`src/rtl/dsp_nco_pkg.sv`:
```
// Shared definitions for the NCO and its sweep controller: state encoding and
// the default frequency-word width that the NCO also uses.
package dsp_nco_pkg;

  localparam int unsigned PHI_WIDTH_DEF = 32;
  localparam int unsigned CNT_WIDTH_DEF = 16;

  // Sweep controller states
  typedef logic [1:0] state_t;
  localparam state_t S_IDLE  = 2'd0;
  localparam state_t S_SWEEP = 2'd1;
  localparam state_t S_DWELL = 2'd2;

endpackage

```
`src/rtl/dsp_nco_sweep_if.sv`:
```
// Control/config bus of the sweep controller. The master side issues start/stop
// and the sweep configuration; the slave side (the controller) returns the NCO
// drive and status.
interface dsp_nco_sweep_if
  import dsp_nco_pkg::*;
#(
  parameter int unsigned PHI_WIDTH = PHI_WIDTH_DEF,
  parameter int unsigned CNT_WIDTH = CNT_WIDTH_DEF
);
  logic                 start;
  logic                 stop;
  logic                 repeat_en;
  logic [PHI_WIDTH-1:0] f_start;
  logic [PHI_WIDTH-1:0] f_stop;
  logic [PHI_WIDTH-1:0] f_step;
  logic [CNT_WIDTH-1:0] hold_len;
  logic [CNT_WIDTH-1:0] dwell_len;
  logic                 nco_en;
  logic [PHI_WIDTH-1:0] phi_inc;
  logic                 busy;
  logic                 done;

  modport master (
    output start, stop, repeat_en, f_start, f_stop, f_step, hold_len, dwell_len,
    input  nco_en, phi_inc, busy, done
  );

  modport slave (
    input  start, stop, repeat_en, f_start, f_stop, f_step, hold_len, dwell_len,
    output nco_en, phi_inc, busy, done
  );
endinterface

```
`src/rtl/dsp_nco_sweep_cnt.sv`:
```
// Loadable down-counter with terminal-count flag. It stops at zero; tc is high
// while the count is zero, so loading N gives N+1 cycles until tc.
module dsp_nco_sweep_cnt #(
  parameter int unsigned CNT_WIDTH = 16
) (
  input  logic                 clk,
  input  logic                 rst_n,
  input  logic                 clr,
  input  logic                 load,
  input  logic [CNT_WIDTH-1:0] load_val,
  output logic                 tc
);
  localparam logic [CNT_WIDTH-1:0] CntOne = 1;

  logic [CNT_WIDTH-1:0] cnt_q;

  // Clear has priority over load; otherwise count down to zero and stay.
  always_ff @(posedge clk or negedge rst_n) begin
    if (!rst_n) begin
      cnt_q <= '0;
    end else if (clr) begin
      cnt_q <= '0;
    end else if (load) begin
      cnt_q <= load_val;
    end else if (cnt_q != '0) begin
      cnt_q <= cnt_q - CntOne;
    end
  end

  assign tc = (cnt_q == '0);
endmodule

```
`src/rtl/dsp_nco_sweep.sv`:
```
// Linear frequency-sweep (chirp) controller driving the NCO phi_inc/en.
// Optional build macro DSP_NCO_SWEEP_DOWN_EN: when defined, f_start > f_stop
// sweeps downward; when undefined only upward sweeps exist and no subtractor
// is built. PHI_WIDTH must match the width of the bus interface instance.
module dsp_nco_sweep
  import dsp_nco_pkg::*;
#(
  parameter int unsigned PHI_WIDTH = PHI_WIDTH_DEF,
  parameter int unsigned CNT_WIDTH = CNT_WIDTH_DEF
) (
  input logic             clk,
  input logic             rst_n,
  dsp_nco_sweep_if.slave  bus
);
  localparam logic [CNT_WIDTH-1:0] CntOne = 1;

  state_t               state_q, state_d;
  logic [PHI_WIDTH-1:0] phi_q, phi_d;
  logic                 en_q, en_d;
  logic                 busy_q, busy_d;
  logic                 done_q, done_d;

  // Configuration captured on the accepted start
  logic [PHI_WIDTH-1:0] start_q, stop_q, step_q;
  logic [CNT_WIDTH-1:0] hold_q, dwell_q;
  logic                 rep_q;
  logic                 cfg_load;

  logic                 hold_load, dwell_load, cnt_clr;
  logic                 hold_tc, dwell_tc;
  logic [CNT_WIDTH-1:0] hold_val, dwell_val;

  // In IDLE the entry values come straight from the bus, otherwise from the latch
  logic [PHI_WIDTH-1:0] src_start, src_stop;
  logic [CNT_WIDTH-1:0] src_hold, src_dwell;

  logic [PHI_WIDTH:0]   nxt_up;
  logic                 clamp;

`ifdef DSP_NCO_SWEEP_DOWN_EN
  logic                 dir_q, dir_d;
  logic [PHI_WIDTH:0]   nxt_dn;
`endif

  // True when a sweep entered from (fs, fp) skips SWEEP and sits at f_stop
  function automatic logic direct_dwell(input logic [PHI_WIDTH-1:0] fs,
                                        input logic [PHI_WIDTH-1:0] fp);
`ifdef DSP_NCO_SWEEP_DOWN_EN
    return fs == fp;
`else
    return fs >= fp;
`endif
  endfunction

  // Select config source and compute next step with clamp decision
  always_comb begin
    src_start = (state_q == S_IDLE) ? bus.f_start   : start_q;
    src_stop  = (state_q == S_IDLE) ? bus.f_stop    : stop_q;
    src_hold  = (state_q == S_IDLE) ? bus.hold_len  : hold_q;
    src_dwell = (state_q == S_IDLE) ? bus.dwell_len : dwell_q;
    // A length of N means the counter is loaded with N-1; 0 behaves like 1
    hold_val  = (src_hold  == '0) ? '0 : src_hold  - CntOne;
    dwell_val = (src_dwell == '0) ? '0 : src_dwell - CntOne;
    // Extra bit keeps the carry so overflow clamps instead of wrapping
    nxt_up    = {1'b0, phi_q} + {1'b0, step_q};
`ifdef DSP_NCO_SWEEP_DOWN_EN
    nxt_dn    = {1'b0, phi_q} - {1'b0, step_q};
    if (dir_q) begin
      clamp = nxt_dn[PHI_WIDTH] || (nxt_dn[PHI_WIDTH-1:0] <= stop_q);
    end else begin
      clamp = nxt_up >= {1'b0, stop_q};
    end
`else
    clamp     = nxt_up >= {1'b0, stop_q};
`endif
  end

  // Next-state logic; stop overrides everything
  always_comb begin
    state_d    = state_q;
    phi_d      = phi_q;
    en_d       = en_q;
    busy_d     = busy_q;
    done_d     = 1'b0;
    cfg_load   = 1'b0;
    hold_load  = 1'b0;
    dwell_load = 1'b0;
    cnt_clr    = 1'b0;
`ifdef DSP_NCO_SWEEP_DOWN_EN
    dir_d      = dir_q;
`endif
    if (bus.stop) begin
      state_d = S_IDLE;
      phi_d   = '0;
      en_d    = 1'b0;
      busy_d  = 1'b0;
      cnt_clr = 1'b1;
    end else begin
      unique case (state_q)
        S_IDLE, S_DWELL: begin
          if ((state_q == S_IDLE && bus.start) ||
              (state_q == S_DWELL && dwell_tc && rep_q)) begin
            cfg_load = (state_q == S_IDLE);
            en_d     = 1'b1;
            busy_d   = 1'b1;
`ifdef DSP_NCO_SWEEP_DOWN_EN
            dir_d    = src_start > src_stop;
`endif
            if (direct_dwell(src_start, src_stop)) begin
              state_d    = S_DWELL;
              phi_d      = src_stop;
              dwell_load = 1'b1;
            end else begin
              state_d   = S_SWEEP;
              phi_d     = src_start;
              hold_load = 1'b1;
            end
          end else if (state_q == S_DWELL && dwell_tc) begin
            state_d = S_IDLE;
            phi_d   = '0;
            en_d    = 1'b0;
            busy_d  = 1'b0;
            done_d  = 1'b1;
          end
        end
        S_SWEEP: begin
          if (hold_tc) begin
            if (clamp) begin
              state_d    = S_DWELL;
              phi_d      = stop_q;
              dwell_load = 1'b1;
            end else begin
`ifdef DSP_NCO_SWEEP_DOWN_EN
              phi_d = dir_q ? nxt_dn[PHI_WIDTH-1:0] : nxt_up[PHI_WIDTH-1:0];
`else
              phi_d = nxt_up[PHI_WIDTH-1:0];
`endif
              hold_load = 1'b1;
            end
          end
        end
        default: begin
          state_d = S_IDLE;
          phi_d   = '0;
          en_d    = 1'b0;
          busy_d  = 1'b0;
          cnt_clr = 1'b1;
        end
      endcase
    end
  end

  // Control and output registers
  always_ff @(posedge clk or negedge rst_n) begin
    if (!rst_n) begin
      state_q <= S_IDLE;
      phi_q   <= '0;
      en_q    <= 1'b0;
      busy_q  <= 1'b0;
      done_q  <= 1'b0;
    end else begin
      state_q <= state_d;
      phi_q   <= phi_d;
      en_q    <= en_d;
      busy_q  <= busy_d;
      done_q  <= done_d;
    end
  end

  // Configuration latch, written only when a start is accepted
  always_ff @(posedge clk or negedge rst_n) begin
    if (!rst_n) begin
      start_q <= '0;
      stop_q  <= '0;
      step_q  <= '0;
      hold_q  <= '0;
      dwell_q <= '0;
      rep_q   <= 1'b0;
    end else if (cfg_load) begin
      start_q <= bus.f_start;
      stop_q  <= bus.f_stop;
      step_q  <= bus.f_step;
      hold_q  <= bus.hold_len;
      dwell_q <= bus.dwell_len;
      rep_q   <= bus.repeat_en;
    end
  end

`ifdef DSP_NCO_SWEEP_DOWN_EN
  // Sweep direction, decided on every entry into a sweep
  always_ff @(posedge clk or negedge rst_n) begin
    if (!rst_n) dir_q <= 1'b0;
    else        dir_q <= dir_d;
  end
`endif

  dsp_nco_sweep_cnt #(.CNT_WIDTH(CNT_WIDTH)) u_hold_cnt (
    .clk      (clk),
    .rst_n    (rst_n),
    .clr      (cnt_clr),
    .load     (hold_load),
    .load_val (hold_val),
    .tc       (hold_tc)
  );

  dsp_nco_sweep_cnt #(.CNT_WIDTH(CNT_WIDTH)) u_dwell_cnt (
    .clk      (clk),
    .rst_n    (rst_n),
    .clr      (cnt_clr),
    .load     (dwell_load),
    .load_val (dwell_val),
    .tc       (dwell_tc)
  );

  assign bus.nco_en  = en_q;
  assign bus.phi_inc = phi_q;
  assign bus.busy    = busy_q;
  assign bus.done    = done_q;
endmodule
```
`src/flat_wrapper.sv`:
```
// flat-port wrapper written by rule: the top's interface ports become plain ports
module dsp_nco_sweep_flat import dsp_nco_pkg::*;
#(
  parameter int unsigned PHI_WIDTH = PHI_WIDTH_DEF,
  parameter int unsigned CNT_WIDTH = CNT_WIDTH_DEF
)
  (clk, rst_n, bus_start, bus_stop, bus_repeat_en, bus_f_start, bus_f_stop, bus_f_step, bus_hold_len, bus_dwell_len, bus_nco_en, bus_phi_inc, bus_busy, bus_done);
  dsp_nco_sweep_if #(.PHI_WIDTH(PHI_WIDTH), .CNT_WIDTH(CNT_WIDTH)) bus_i ();
  input logic clk;
  input logic rst_n;
  input wire logic [$bits(bus_i.start)-1:0] bus_start;
  input wire logic [$bits(bus_i.stop)-1:0] bus_stop;
  input wire logic [$bits(bus_i.repeat_en)-1:0] bus_repeat_en;
  input wire logic [$bits(bus_i.f_start)-1:0] bus_f_start;
  input wire logic [$bits(bus_i.f_stop)-1:0] bus_f_stop;
  input wire logic [$bits(bus_i.f_step)-1:0] bus_f_step;
  input wire logic [$bits(bus_i.hold_len)-1:0] bus_hold_len;
  input wire logic [$bits(bus_i.dwell_len)-1:0] bus_dwell_len;
  output wire logic [$bits(bus_i.nco_en)-1:0] bus_nco_en;
  output wire logic [$bits(bus_i.phi_inc)-1:0] bus_phi_inc;
  output wire logic [$bits(bus_i.busy)-1:0] bus_busy;
  output wire logic [$bits(bus_i.done)-1:0] bus_done;
  assign bus_i.start = bus_start;
  assign bus_i.stop = bus_stop;
  assign bus_i.repeat_en = bus_repeat_en;
  assign bus_i.f_start = bus_f_start;
  assign bus_i.f_stop = bus_f_stop;
  assign bus_i.f_step = bus_f_step;
  assign bus_i.hold_len = bus_hold_len;
  assign bus_i.dwell_len = bus_dwell_len;
  assign bus_nco_en = bus_i.nco_en;
  assign bus_phi_inc = bus_i.phi_inc;
  assign bus_busy = bus_i.busy;
  assign bus_done = bus_i.done;
  dsp_nco_sweep #(.PHI_WIDTH(PHI_WIDTH), .CNT_WIDTH(CNT_WIDTH)) u_core (.clk(clk), .rst_n(rst_n), .bus(bus_i));
endmodule
```
`config.mk`:
```
export PLATFORM = ihp-sg13g2
export DESIGN_NAME = dsp_nco_sweep_flat
export DESIGN_NICKNAME = d
export VERILOG_FILES = /design/src/rtl/dsp_nco_pkg.sv /design/src/rtl/dsp_nco_sweep_if.sv /design/src/rtl/dsp_nco_sweep_cnt.sv /design/src/rtl/dsp_nco_sweep.sv /design/src/flat_wrapper.sv
export SDC_FILE = /design/constraint.sdc
export NUM_CORES = 1
export LEC_CHECK = 0
export BUFFER_PORTS_ARGS = -buffer_cell sg13g2_buf_2
export CAP_MARGIN = 20
export CORE_ASPECT_RATIO = 0.6
export CORE_MARGIN = 25
export CORE_UTILIZATION = 56
export DETAILED_ROUTE_END_ITERATION = 16
export PLACE_DENSITY = 0.87
export SLEW_MARGIN = 20
export SYNTH_ARGS = -nofsm -noshare
export SYNTH_HDL_FRONTEND = slang
export SYNTH_HIERARCHICAL = 1
export SYNTH_SLANG_ARGS = --single-unit
```
`constraint.sdc`:
```
create_clock -name clk -period 10.6 [get_ports clk]
set_input_delay 1.59 -clock clk [delete_from_list [all_inputs] [get_ports clk]]
set_output_delay 1.59 -clock clk [all_outputs]
set_load 0.05 [all_outputs]
```
# After elaboration in Yosys (flattened, before gate mapping)
# Index checks and enable logic that the tools add are counted.
# totals
register_bits,197
inputBits,133
output_inout_bits,35
# op_classes
n_addsub,5
n_lt_le_gt_ge,2
eq_ne,6
muxes,51
reduce_logical,18
# ops
cell,n
two-way mux 32 bit,8
two-way mux 16 bit,10
logical NOT 16 bit,4
one-hot mux 32 bit (2 select lines),1
"subtractor 16 x 1 -> 16 bit, second input constant",4
adder 32 x 32 -> 33 bit,1
>= comparator 33 x 32 -> 1 bit,1
>= comparator 32 bit,1
nonzero test 16 bit,2
two-way mux 1 bit,22
two-way mux 2 bit,6
"!= test 3 x 2 -> 1 bit, second input constant",2
one-hot mux 1 bit (2 select lines),3
nonzero test 3 bit,2
"!= test 4 x 2 -> 1 bit, second input constant",1
one-hot mux 2 bit (2 select lines),1
AND reduction 2 bit,2
logical AND 1 bit,3
AND reduction 3 bit,1
OR reduction 3 bit,1
"== test 2 x 1 -> 1 bit, second input constant",1
"== test 2 bit, second input constant",1
logical NOT 2 bit,1
"!= test 2 bit, second input constant",1
other kinds (2),2

# Longest topological paths before layout
# Gate-level depths: netlist of run 1.
# logic_depth
depth_word,9
mapped_depth,33
depth_no_buf,22

# Cells and area by module
# The synthesis of run 1 kept the hierarchy.
# modules_own_cells
module,n_inst,cells_per_inst,area_per_inst_um2
dsp_nco_sweep,1,1710,25014.8
dsp_nco_sweep_cnt (u_core.u_hold_cnt),1,133,1912.4
dsp_nco_sweep_cnt (u_core.u_dwell_cnt),1,106,1727.3

# Least setup slack after synthesis of run 1
# Ideal clock, no wire load.
# synth_path
path_kind,input-to-reg
from,input bus_f_stop[17]
to,register u_core.u_hold_cnt.cnt_q[8]
setup_ns,0.138
t_arrival_ns,4.452
t_required_ns,10.462
slack_ns,6.009
cell_stages,25
path_buffers,5
cell_sequence,inv_1 a221oi_1 nor3_1 o21ai_1 buf_1 nand3_1 a221oi_1 a21oi_1 o21ai_1 a21oi_1 nor2_1 a21o_1 a21oi_1 a221oi_1 o21ai_1 a21o_1 buf_1 buf_1 nand2b_1 a21oi_1 nor2b_1 buf_1 buf_1 a21oi_1 a221oi_1
# synth_via
elab_chain_len,8
word_cells_on_any_way,9
# synth_rtl
element,line,source
"start, declared",flat_wrapper.sv:15,input wire logic [$bits(bus_i.f_stop)-1:0] bus_f_stop;
two-way mux 32 bit *,dsp_nco_sweep.sv:58,src_stop = (state_q == S_IDLE) ? bus.f_stop : stop_q;
>= comparator 32 bit *,dsp_nco_sweep.sv:51,return fs >= fp;
two-way mux 1 bit *,dsp_nco_sweep.sv:109,"if (direct_dwell(src_start, src_stop)) begin"
two-way mux 1 bit *,dsp_nco_sweep.sv:101,if ((state_q == S_IDLE && bus.start) ||
one-hot mux 1 bit (2 select lines) *,dsp_nco_sweep.sv:99,unique case (state_q)
two-way mux 1 bit *,dsp_nco_sweep.sv:92,if (bus.stop) begin
via u_core.hold_load,dsp_nco_sweep.sv:29,"logic hold_load, dwell_load, cnt_clr;"
two-way mux 16 bit,dsp_nco_sweep_cnt.sv:23,end else if (load) begin
two-way mux 16 bit,dsp_nco_sweep_cnt.sv:21,end else if (clr) begin
"end signal, assigned",dsp_nco_sweep_cnt.sv:24,cnt_q <= load_val;
"end signal, assigned",dsp_nco_sweep_cnt.sv:26,cnt_q <= cnt_q - CntOne;
"end, declared",dsp_nco_sweep_cnt.sv:15,logic [CNT_WIDTH-1:0] cnt_q;
# Mark *: on every way through the listed nets, which the timed path passes. The rest lies on a longest branch.
# A chain may end at the register's enable or synchronous reset.

# Worst setup path in the final report of run 1
# layout_path
from,register u_core.phi_q[1] (netlist: u_core/bus.phi_inc[1])
to,register u_core.u_hold_cnt.cnt_q[9]
# layout_via
elab_chain_len,8
word_cells_on_any_way,9
# layout_rtl
element,line,source
"start, declared",dsp_nco_sweep.sv:18,"logic [PHI_WIDTH-1:0] phi_q, phi_d;"
"start signal, assigned",dsp_nco_sweep.sv:163,phi_q <= phi_d;
adder 32 x 32 -> 33 bit *,dsp_nco_sweep.sv:65,"nxt_up = {1'b0, phi_q} + {1'b0, step_q};"
>= comparator 33 x 32 -> 1 bit *,dsp_nco_sweep.sv:74,"clamp = nxt_up >= {1'b0, stop_q};"
two-way mux 1 bit *,dsp_nco_sweep.sv:128,if (clamp) begin
two-way mux 1 bit *,dsp_nco_sweep.sv:127,if (hold_tc) begin
one-hot mux 1 bit (2 select lines) *,dsp_nco_sweep.sv:99,
two-way mux 1 bit *,dsp_nco_sweep.sv:92,
via u_core.hold_load,dsp_nco_sweep.sv:29,
two-way mux 16 bit,dsp_nco_sweep_cnt.sv:23,
two-way mux 16 bit,dsp_nco_sweep_cnt.sv:21,
# Marked as above.

==> flow_summary_export.csv, run 1 <==
group,metric,value,unit
outcome,outcome,"complete, but fails checks",
outcome,violations,"max-fanout violations",
clock_tree,hold_buffers,0,
clock_tree,postCtsSetupBuffers,0,
layout,register_area,0.00965,mm^2
yosys,syn_nets,2082,
grt,track_usage,11.3,%
grt,grt_overflow,0,
power,seq_power_share,32.9,%
power,power_density,173,mW/mm^2
yosys,syn_area_per_cell,14.7,um^2
detailed_routing,finalWirelength,68400,um
timing,period_share,46.6,%
layout,fillers,2415,
min_path,hold_path_class,"reg2reg",
timing,setup_violations,0,
setup_path,critical_path_class,"reg2reg",
place,gp_congestion,0.560,
power,clockPowerShare,17.6,%
run,maxCapViolCount,0,
timing,tns,0,ns
setup_path,cp-end-kind,"flip-flop",
floorplanning,taps,0,
place,io_buffers,167,
grt,first_global_vias,15092,
yosys,yosysTopAreaCell,"dfrbpq_1",
timing,skew,0.00800,ns
floorplanning,die-area,0.0770,mm^2
floorplanning,start_util,57.8,%
floorplanning,rows,45,
setup_path,crit_fanout,8,
grt,grt_start_max_net_pins,17,
timing,tightest_slew,0.577,ns
yosys,ys_seq_elements,197,
floorplanning,coreArea,0.0496,mm^2
timing,rsz0062_at_grt,"no",
setup_path,crit_arrival,5.09,ns
layout,final_nets,2207,
detailed_routing,antenna_left,0,
power,power_leakage,1370,nW
layout,diodes,0,
clock_tree,clk_path_buf_depth,3,
power,power.switching,2.09,mW
detailed_routing,route.detailed.drc,0,
timing,drv_fanout,1,
floorplanning,dieHeight,225,um
clock_tree,clock_latency,0.30,ns
layout,multi_input_area,0.0163,mm^2
timing,drv_slew,0,
grt,antenna_found_initial,0,
setup_path,cp_data_required_time,10.75,ns
place,dp_hpwl,54100,um
clock_tree,cts_root_buf,"buf_16",
clock_tree,cts.sinks,197,
layout,synthToLayoutAreaGrowth,9.18,%
power,switching_share,38.5,%
yosys,ys_top_cells_by_area,"dfrbpq_1 (34%), mux2_1 (11%), o21ai_1 (5.9%)",
timing,max_freq,202,MHz
clock_tree,cts-htree-levels,5,
clock_tree,clk_pin_slew,0.02,ns
timing,min_period,4.94,ns
place,dpl.cell_count,2023,
clock_tree,cts_tree,"done",
yosys,syn_inst,1949,
yosys,synth_cell_types,38,
floorplanning,dieWidth,342,um
layout,drive_gt1_share,11.1,%
power,peakVddDrop,3890,uV
setup_path,r2r_slack,5.66,ns
power,p_int,3.33,mW
yosys,synth_top_area_share,33.7,%
timing,hold_ws,0.293,ns
yosys,synthesis.area,0.0287,mm^2
detailed_routing,vias,15238,
yosys,yosysWarnings,6,
power,p_comb_share,49.6,%
clock_tree,cts-resized-gates,0,
timing,slew_headroom,77.0,%
setup_path,start_kind,"flip-flop",
detailed_routing,dr.first_iter.drc_count,1172,
detailed_routing,wire_per_inst,32.9,um
layout,stdcell_count,2077,
detailed_routing,first_pass_iters,5,
timing,final_hold_viol_count,0,
grt,grt_pass1_wl,105000,um
clock_tree,cts_made_buffers,49,
yosys,yosysSeqAreaShare,33.7,%
floorplanning,num_io_pins,168,
detailed_routing,via_per_inst,7.34,
[routing by layer]
| layer | wire [um] | track usage [%] | vias up |
|---|---|---|---|
| Metal3 | 33000 | 19.9 | 818 |
| Metal5 | 736 | 0.331 | - |
| Metal1 | - | - | 7217 |
| Metal4 | 3920 | 0.319 | 29 |
| Metal2 | 30800 | 24.9 | 7174 |
[placed cells by master, fill, tap and decap left out, types with 3 or more instances in the layout]
cell type  netlist  layout
and3_1          10      10
mux4_1          29      29
buf_1          174     133
mux2_1         169     169
xor2_1          46      46
nor3_1          91      91
or4_1           13      13
a21o_1          30      30
a221oi_1        51      51
nor3_2           4       4
buf_16           3      49
nand2b_1        31      31
nand3_1         41      41
a21oi_1         94      94
and2_1          35      35
and4_1          11      11
nor2_1         162     162
nand3b_1        14      14
or2_1           23      23
xnor2_1         75      75
nor4_2           4       4
nand2_1        120     120
inv_1          118     123
o21ai_1        187     187
a22oi_1         58      58
buf_2           22     167
dfrbpq_1       197     197
nor4_1          35      35
or3_1           14      14
a21oi_2          3       3
nand4_1         17      17
nor2b_1         37      37
[layout make-up]
| class | instances | area share [%] |
|---|---|---|
| timing repair buffer | 300 | 7.93 |
| sequential | 197 | 30.8 |
| clock buffer | 49 | 7.10 |
| inverter | 118 | 2.05 |
| multi-input combinational | 1408 | 52.0 |
| clock inverter | 5 | 0.0870 |
[stage by stage]
| step | utilization, % | worst slack [ns] | area (um^2) | power (mW) |
|---|---|---|---|---|
| 2_1_floorplan | - | 6.01 | 28700 | 3.95 |
| 3_3_place_gp | 58.6 | 5.79 | 29000 | 4.24 |
| 3_5_place_dp | 58.6 | 5.62 | 29000 | 4.35 |
| 4_1_cts | 63.1 | 5.80 | 31300 | 5.34 |
| 5_1_grt | 63.1 | 5.37 | 31300 | 5.66 |
| 6_report | 63.1 | 5.66 | 31300 | 5.41 |
[state kept, by name (all words and copies together) (netlist names), 2 cells and up]
| name | cells |
|---|---|
| u_core/dwell_q | 16 |
| u_core/bus.phi_inc | 32 |
| u_core/hold_q | 16 |
| u_core/step_q | 32 |
| u_core/state_q | 2 |
| u_core/stop_q | 32 |
| u_core/u_hold_cnt/cnt_q | 16 |
| u_core/start_q | 32 |
| u_core/u_dwell_cnt/cnt_q | 16 |
[worst paths after layout]
path	start	endpoint	depth (start not counted)
max in group asynchronous	rst_n	u_core/stop_q[3]	7
hold reg to reg	u_core/rep_q	u_core/bus.done	1
hold / removal	u_core/rep_q	u_core/bus.done	1
setup reg to reg	u_core/bus.phi_inc[1]	u_core/u_hold_cnt/cnt_q[9]	23
setup / recovery	u_core/bus.phi_inc[1]	u_core/u_hold_cnt/cnt_q[9]	23
min in group asynchronous	rst_n	u_core/hold_q[3]	1
[cell families after synthesis]
kind of cell / after synthesis / share of synthesized area [%]
and+or+nand+nor: 666 / 20.9
AOI/OAI and AO/OA: 423 / 15.2
buffers and inverters: 344 / 9.57
muxes: 198 / 14.6
DFF: 197 / 33.7
xor gates and xnor gates: 121 / 6.13
[cell usage after synthesis (all sizes together)]
cell,instances
a21oi,97
nand4,17
and4,11
o21ai,187
buf,226
or4,14
a21o,30
and3,10
nor2b,38
nand2,121
or3,15
xor2,46
nand3,41
dfrbpq,197
a221oi,51
nor2,162
nor4,39
a22oi,58
mux4,29
xnor2,75
mux2,169
or2,23
nor3,95
nand2b,31
nand3b,14
and2,35
inv,118
[critical path, cell delays in order, from the launching register on]
cell	delay, ns
dfrbpq_1	0.24
a22oi_1	0.24
o21ai_1	0.19
nor3_1	0.42
nor2_1	0.22
a221oi_1	0.34
mux2_1	0.26
or4_1	0.23
a221oi_1	0.10
a21oi_1	0.16
a221oi_1	0.21
a221oi_1	0.14
nor3_1	0.16
nor3_2	0.09
nor2_1	0.08
nor4_1	0.07
o21ai_1	0.29
nand3_1	0.15
a21oi_1	0.29
nor2b_1	0.37
buf_1	0.23
nand2_1	0.10
and2_1	0.09
a221oi_1	0.15
[power groups by stage]
stage	clock network, mW	registers, mW	logic, mW
3_5_place_dp	0	1.77	2.58
2_1_floorplan	0	1.66	2.28
3_3_place_gp	0	1.75	2.49
4_1_cts	0.950	1.77	2.62
5_1_grt	0.981	1.81	2.87
6_report	0.951	1.78	2.68
No activity file was read; power rests on OpenSTA's default activity.
==> run 2: changes to the inputs <==
--- a/config.mk
+++ b/config.mk
@@ -9,9 +9,9 @@
 export CAP_MARGIN = 20
 export CORE_ASPECT_RATIO = 0.6
 export CORE_MARGIN = 25
-export CORE_UTILIZATION = 56
+export CORE_UTILIZATION = 55
 export DETAILED_ROUTE_END_ITERATION = 16
-export PLACE_DENSITY = 0.87
+export PLACE_DENSITY = 0.89
 export SLEW_MARGIN = 20
 export SYNTH_ARGS = -nofsm -noshare
 export SYNTH_HDL_FRONTEND = slang
==> constraint.sdc (replaced) <==
create_clock -name clk -period 4.54 [get_ports clk]
set_input_delay 0.681 -clock clk [delete_from_list [all_inputs] [get_ports clk]]
set_output_delay 0.681 -clock clk [all_outputs]
set_load 0.05 [all_outputs]
==> run 2 against run 1 <==
  * The run still ends with max-fanout violations unresolved
  * Clock-buffer cell count unchanged
  * Sequential power up 130%
  * Core utilization down 1.6 points
  * Clock skew increased by 0.00070 ns
  * Sequential cell count is the same
  * Die area increased by 1.5%
  * Cell count grew 0.91%
  * Register-to-register slack lost 5.5 ns
  * Final area increased by 0.57%
  * Worst setup slack lost 5.5 ns
  * Critical path type unchanged
==> flow_summary_export.csv, run 2 (synthesized netlist as in run 1, its figures left out) <==
group,metric,value,unit
outcome,outcome,"complete, but fails checks",
outcome,violations,"max-fanout violations",
timing,tightest_slew,0.460,ns
setup_path,timing.critical_path.slowest_cell_delay,0.31,ns
place,dpl.cell_count,2029,
min_path,hold_path_class,"reg2reg",
power,seq_power_share,32.8,%
timing,period_share,95.7,%
floorplanning,start_util,56.0,%
detailed_routing,dr.first_iter.drc_count,1225,
layout,diodes,0,
floorplanning,taps,0,
power,p_comb_share,49.9,%
floorplanning,rows,46,
timing,rsz0062_at_grt,"yes",
clock_tree,clock_latency,0.30,ns
place,gp_congestion,0.545,
detailed_routing,wire_per_inst,33.1,um
grt,track_usage,11.2,%
place,io_buffers,167,
grt,first_global_vias,15053,
setup_path,critical_path_class,"reg2reg",
power,power_density,405,mW/mm^2
clock_tree,cts_root_buf,"buf_16",
clock_tree,cts.sinks,197,
setup_path,crit_slowest_cell,"nor4_1",
setup_path,path_buf_inv,8,
power,switching_share,38.6,%
setup_path,path_delay_family,"simple AND/OR/NAND/NOR gates",
grt,grtUsagemetal2,25.5,%
layout,stdcell_count,2096,
grt,grt.busiest_layer,"Metal2",
layout,final_common_cell,"dfrbpq_1",
clock_tree,clk_pin_slew,0.02,ns
clock_tree,cts_made_buffers,49,
detailed_routing,vias,15537,
place,dp_hpwl,54300,um
detailed_routing,first_pass_iters,5,
layout,final_area,0.0315,mm^2
floorplanning,dieHeight,227,um
floorplanning,die-area,0.0782,mm^2
grt,grt_pass1_wl,104000,um
grt,grt_start_max_net_pins,17,
setup_path,cp-end-kind,"flip-flop",
floorplanning,dieWidth,345,um
layout,final_nets,2226,
place,placed_area,0.0291,mm^2
detailed_routing,antenna_left,0,
clock_tree,cts-htree-levels,5,
grt,metal3_usage,19.3,%
grt,grt_overflow,0,
power,clockPowerShare,17.4,%
power,power.switching,4.91,mW
timing,skew,0.00870,ns
power,power,12.7,mW
grt,use_metal4,0.708,%
detailed_routing,finalWirelength,69400,um
power,peakVddDrop,8900,uV
setup_path,cp_data_required_time,4.69,ns
power,p_int,7.81,mW
layout,synthToLayoutAreaGrowth,9.80,%
layout,fin_util,61.5,%
clock_tree,clk_path_buf_depth,3,
setup_path,crit_fanout,8,
run,maxCapViolCount,0,
timing,drv_fanout,1,
detailed_routing,via_per_inst,7.41,
setup_path,crit_top_cell,"buf_1",
timing,final_hold_viol_count,0,
power,power_leakage,1470,nW
setup_path,crit_arrival,4.50,ns
detailed_routing,route.detailed.drc,0,
timing,slew_headroom,81.7,%
floorplanning,num_io_pins,168,
timing,setup_violations,0,
layout,drive_gt1_share,11.6,%
layout,mostFrequentLayoutCells,"dfrbpq_1 (197), o21ai_1 (187), buf_2 (174)",
timing,hold_ws,0.299,ns
grt,antenna_found_initial,0,
timing,drv_slew,0,
timing,max_freq,230,MHz
setup_path,start_kind,"flip-flop",
floorplanning,coreArea,0.0512,mm^2
timing,min_period,4.35,ns
clock_tree,hold_buffers,0,
clock_tree,cts_tree,"done",
[run 2: worst paths after layout]
| path | end | slack (ns) | cells after the start | start |
|---|---|---|---|---|
| hold reg to reg | u_core/bus.done | 0.30 | 1 | u_core/rep_q |
| setup reg to reg | u_core/u_dwell_cnt/cnt_q[5] | 0.19 | 27 | u_core/step_q[8] |
| hold / removal | u_core/bus.done | 0.30 | 1 | u_core/rep_q |
| setup / recovery | u_core/u_dwell_cnt/cnt_q[5] | 0.19 | 27 | u_core/step_q[8] |
| min in group asynchronous | u_core/hold_q[5] | 0.65 | 1 | rst_n |
| max in group asynchronous | u_core/stop_q[10] | 2.66 | 6 | rst_n |
[run 2: per-layer routing]
layer   routed length [um]  up-vias  share of wire (%)
Metal1                   -     7250                  -
Metal5                 165        -               0.24
Metal2               31100     7348                 45
Metal3               33000      922                 48
Metal4                5090       17                7.3
[run 2: through the flow]
step	setup TNS [ns]	setup slack (ns)
2_1_floorplan	0	0.460
3_3_place_gp	0	0.452
3_5_place_dp	0	0.163
4_1_cts	0	0.0355
5_1_grt	-0.117	-0.0476
6_report	0	0.193
[run 2: power groups by stage]
stage / clock, mW / combinational, mW / sequential, mW
detailed placement: 0 / 6.03 / 4.15
floorplan: 0 / 5.33 / 3.88
finish: 2.21 / 6.35 / 4.17
global placement: 0 / 5.79 / 4.09
CTS: 2.21 / 6.12 / 4.14
global route: 2.28 / 6.79 / 4.25
[run 2: what timing repair did]
item / CTS / global route
resized for setup: 0 / 6
endpoints found under the setup margin: 0 / 55
setup buffers: 0 / 13
[run 2: area by class of cell]
type,instances,area [um^2]
clock buffer,49,2220
clock inverter,5,27.2
fill,2491,19700
inverter,118,642
multi-input combinational,1408,16300
sequential,197,9650
timing repair buffer,319,2640
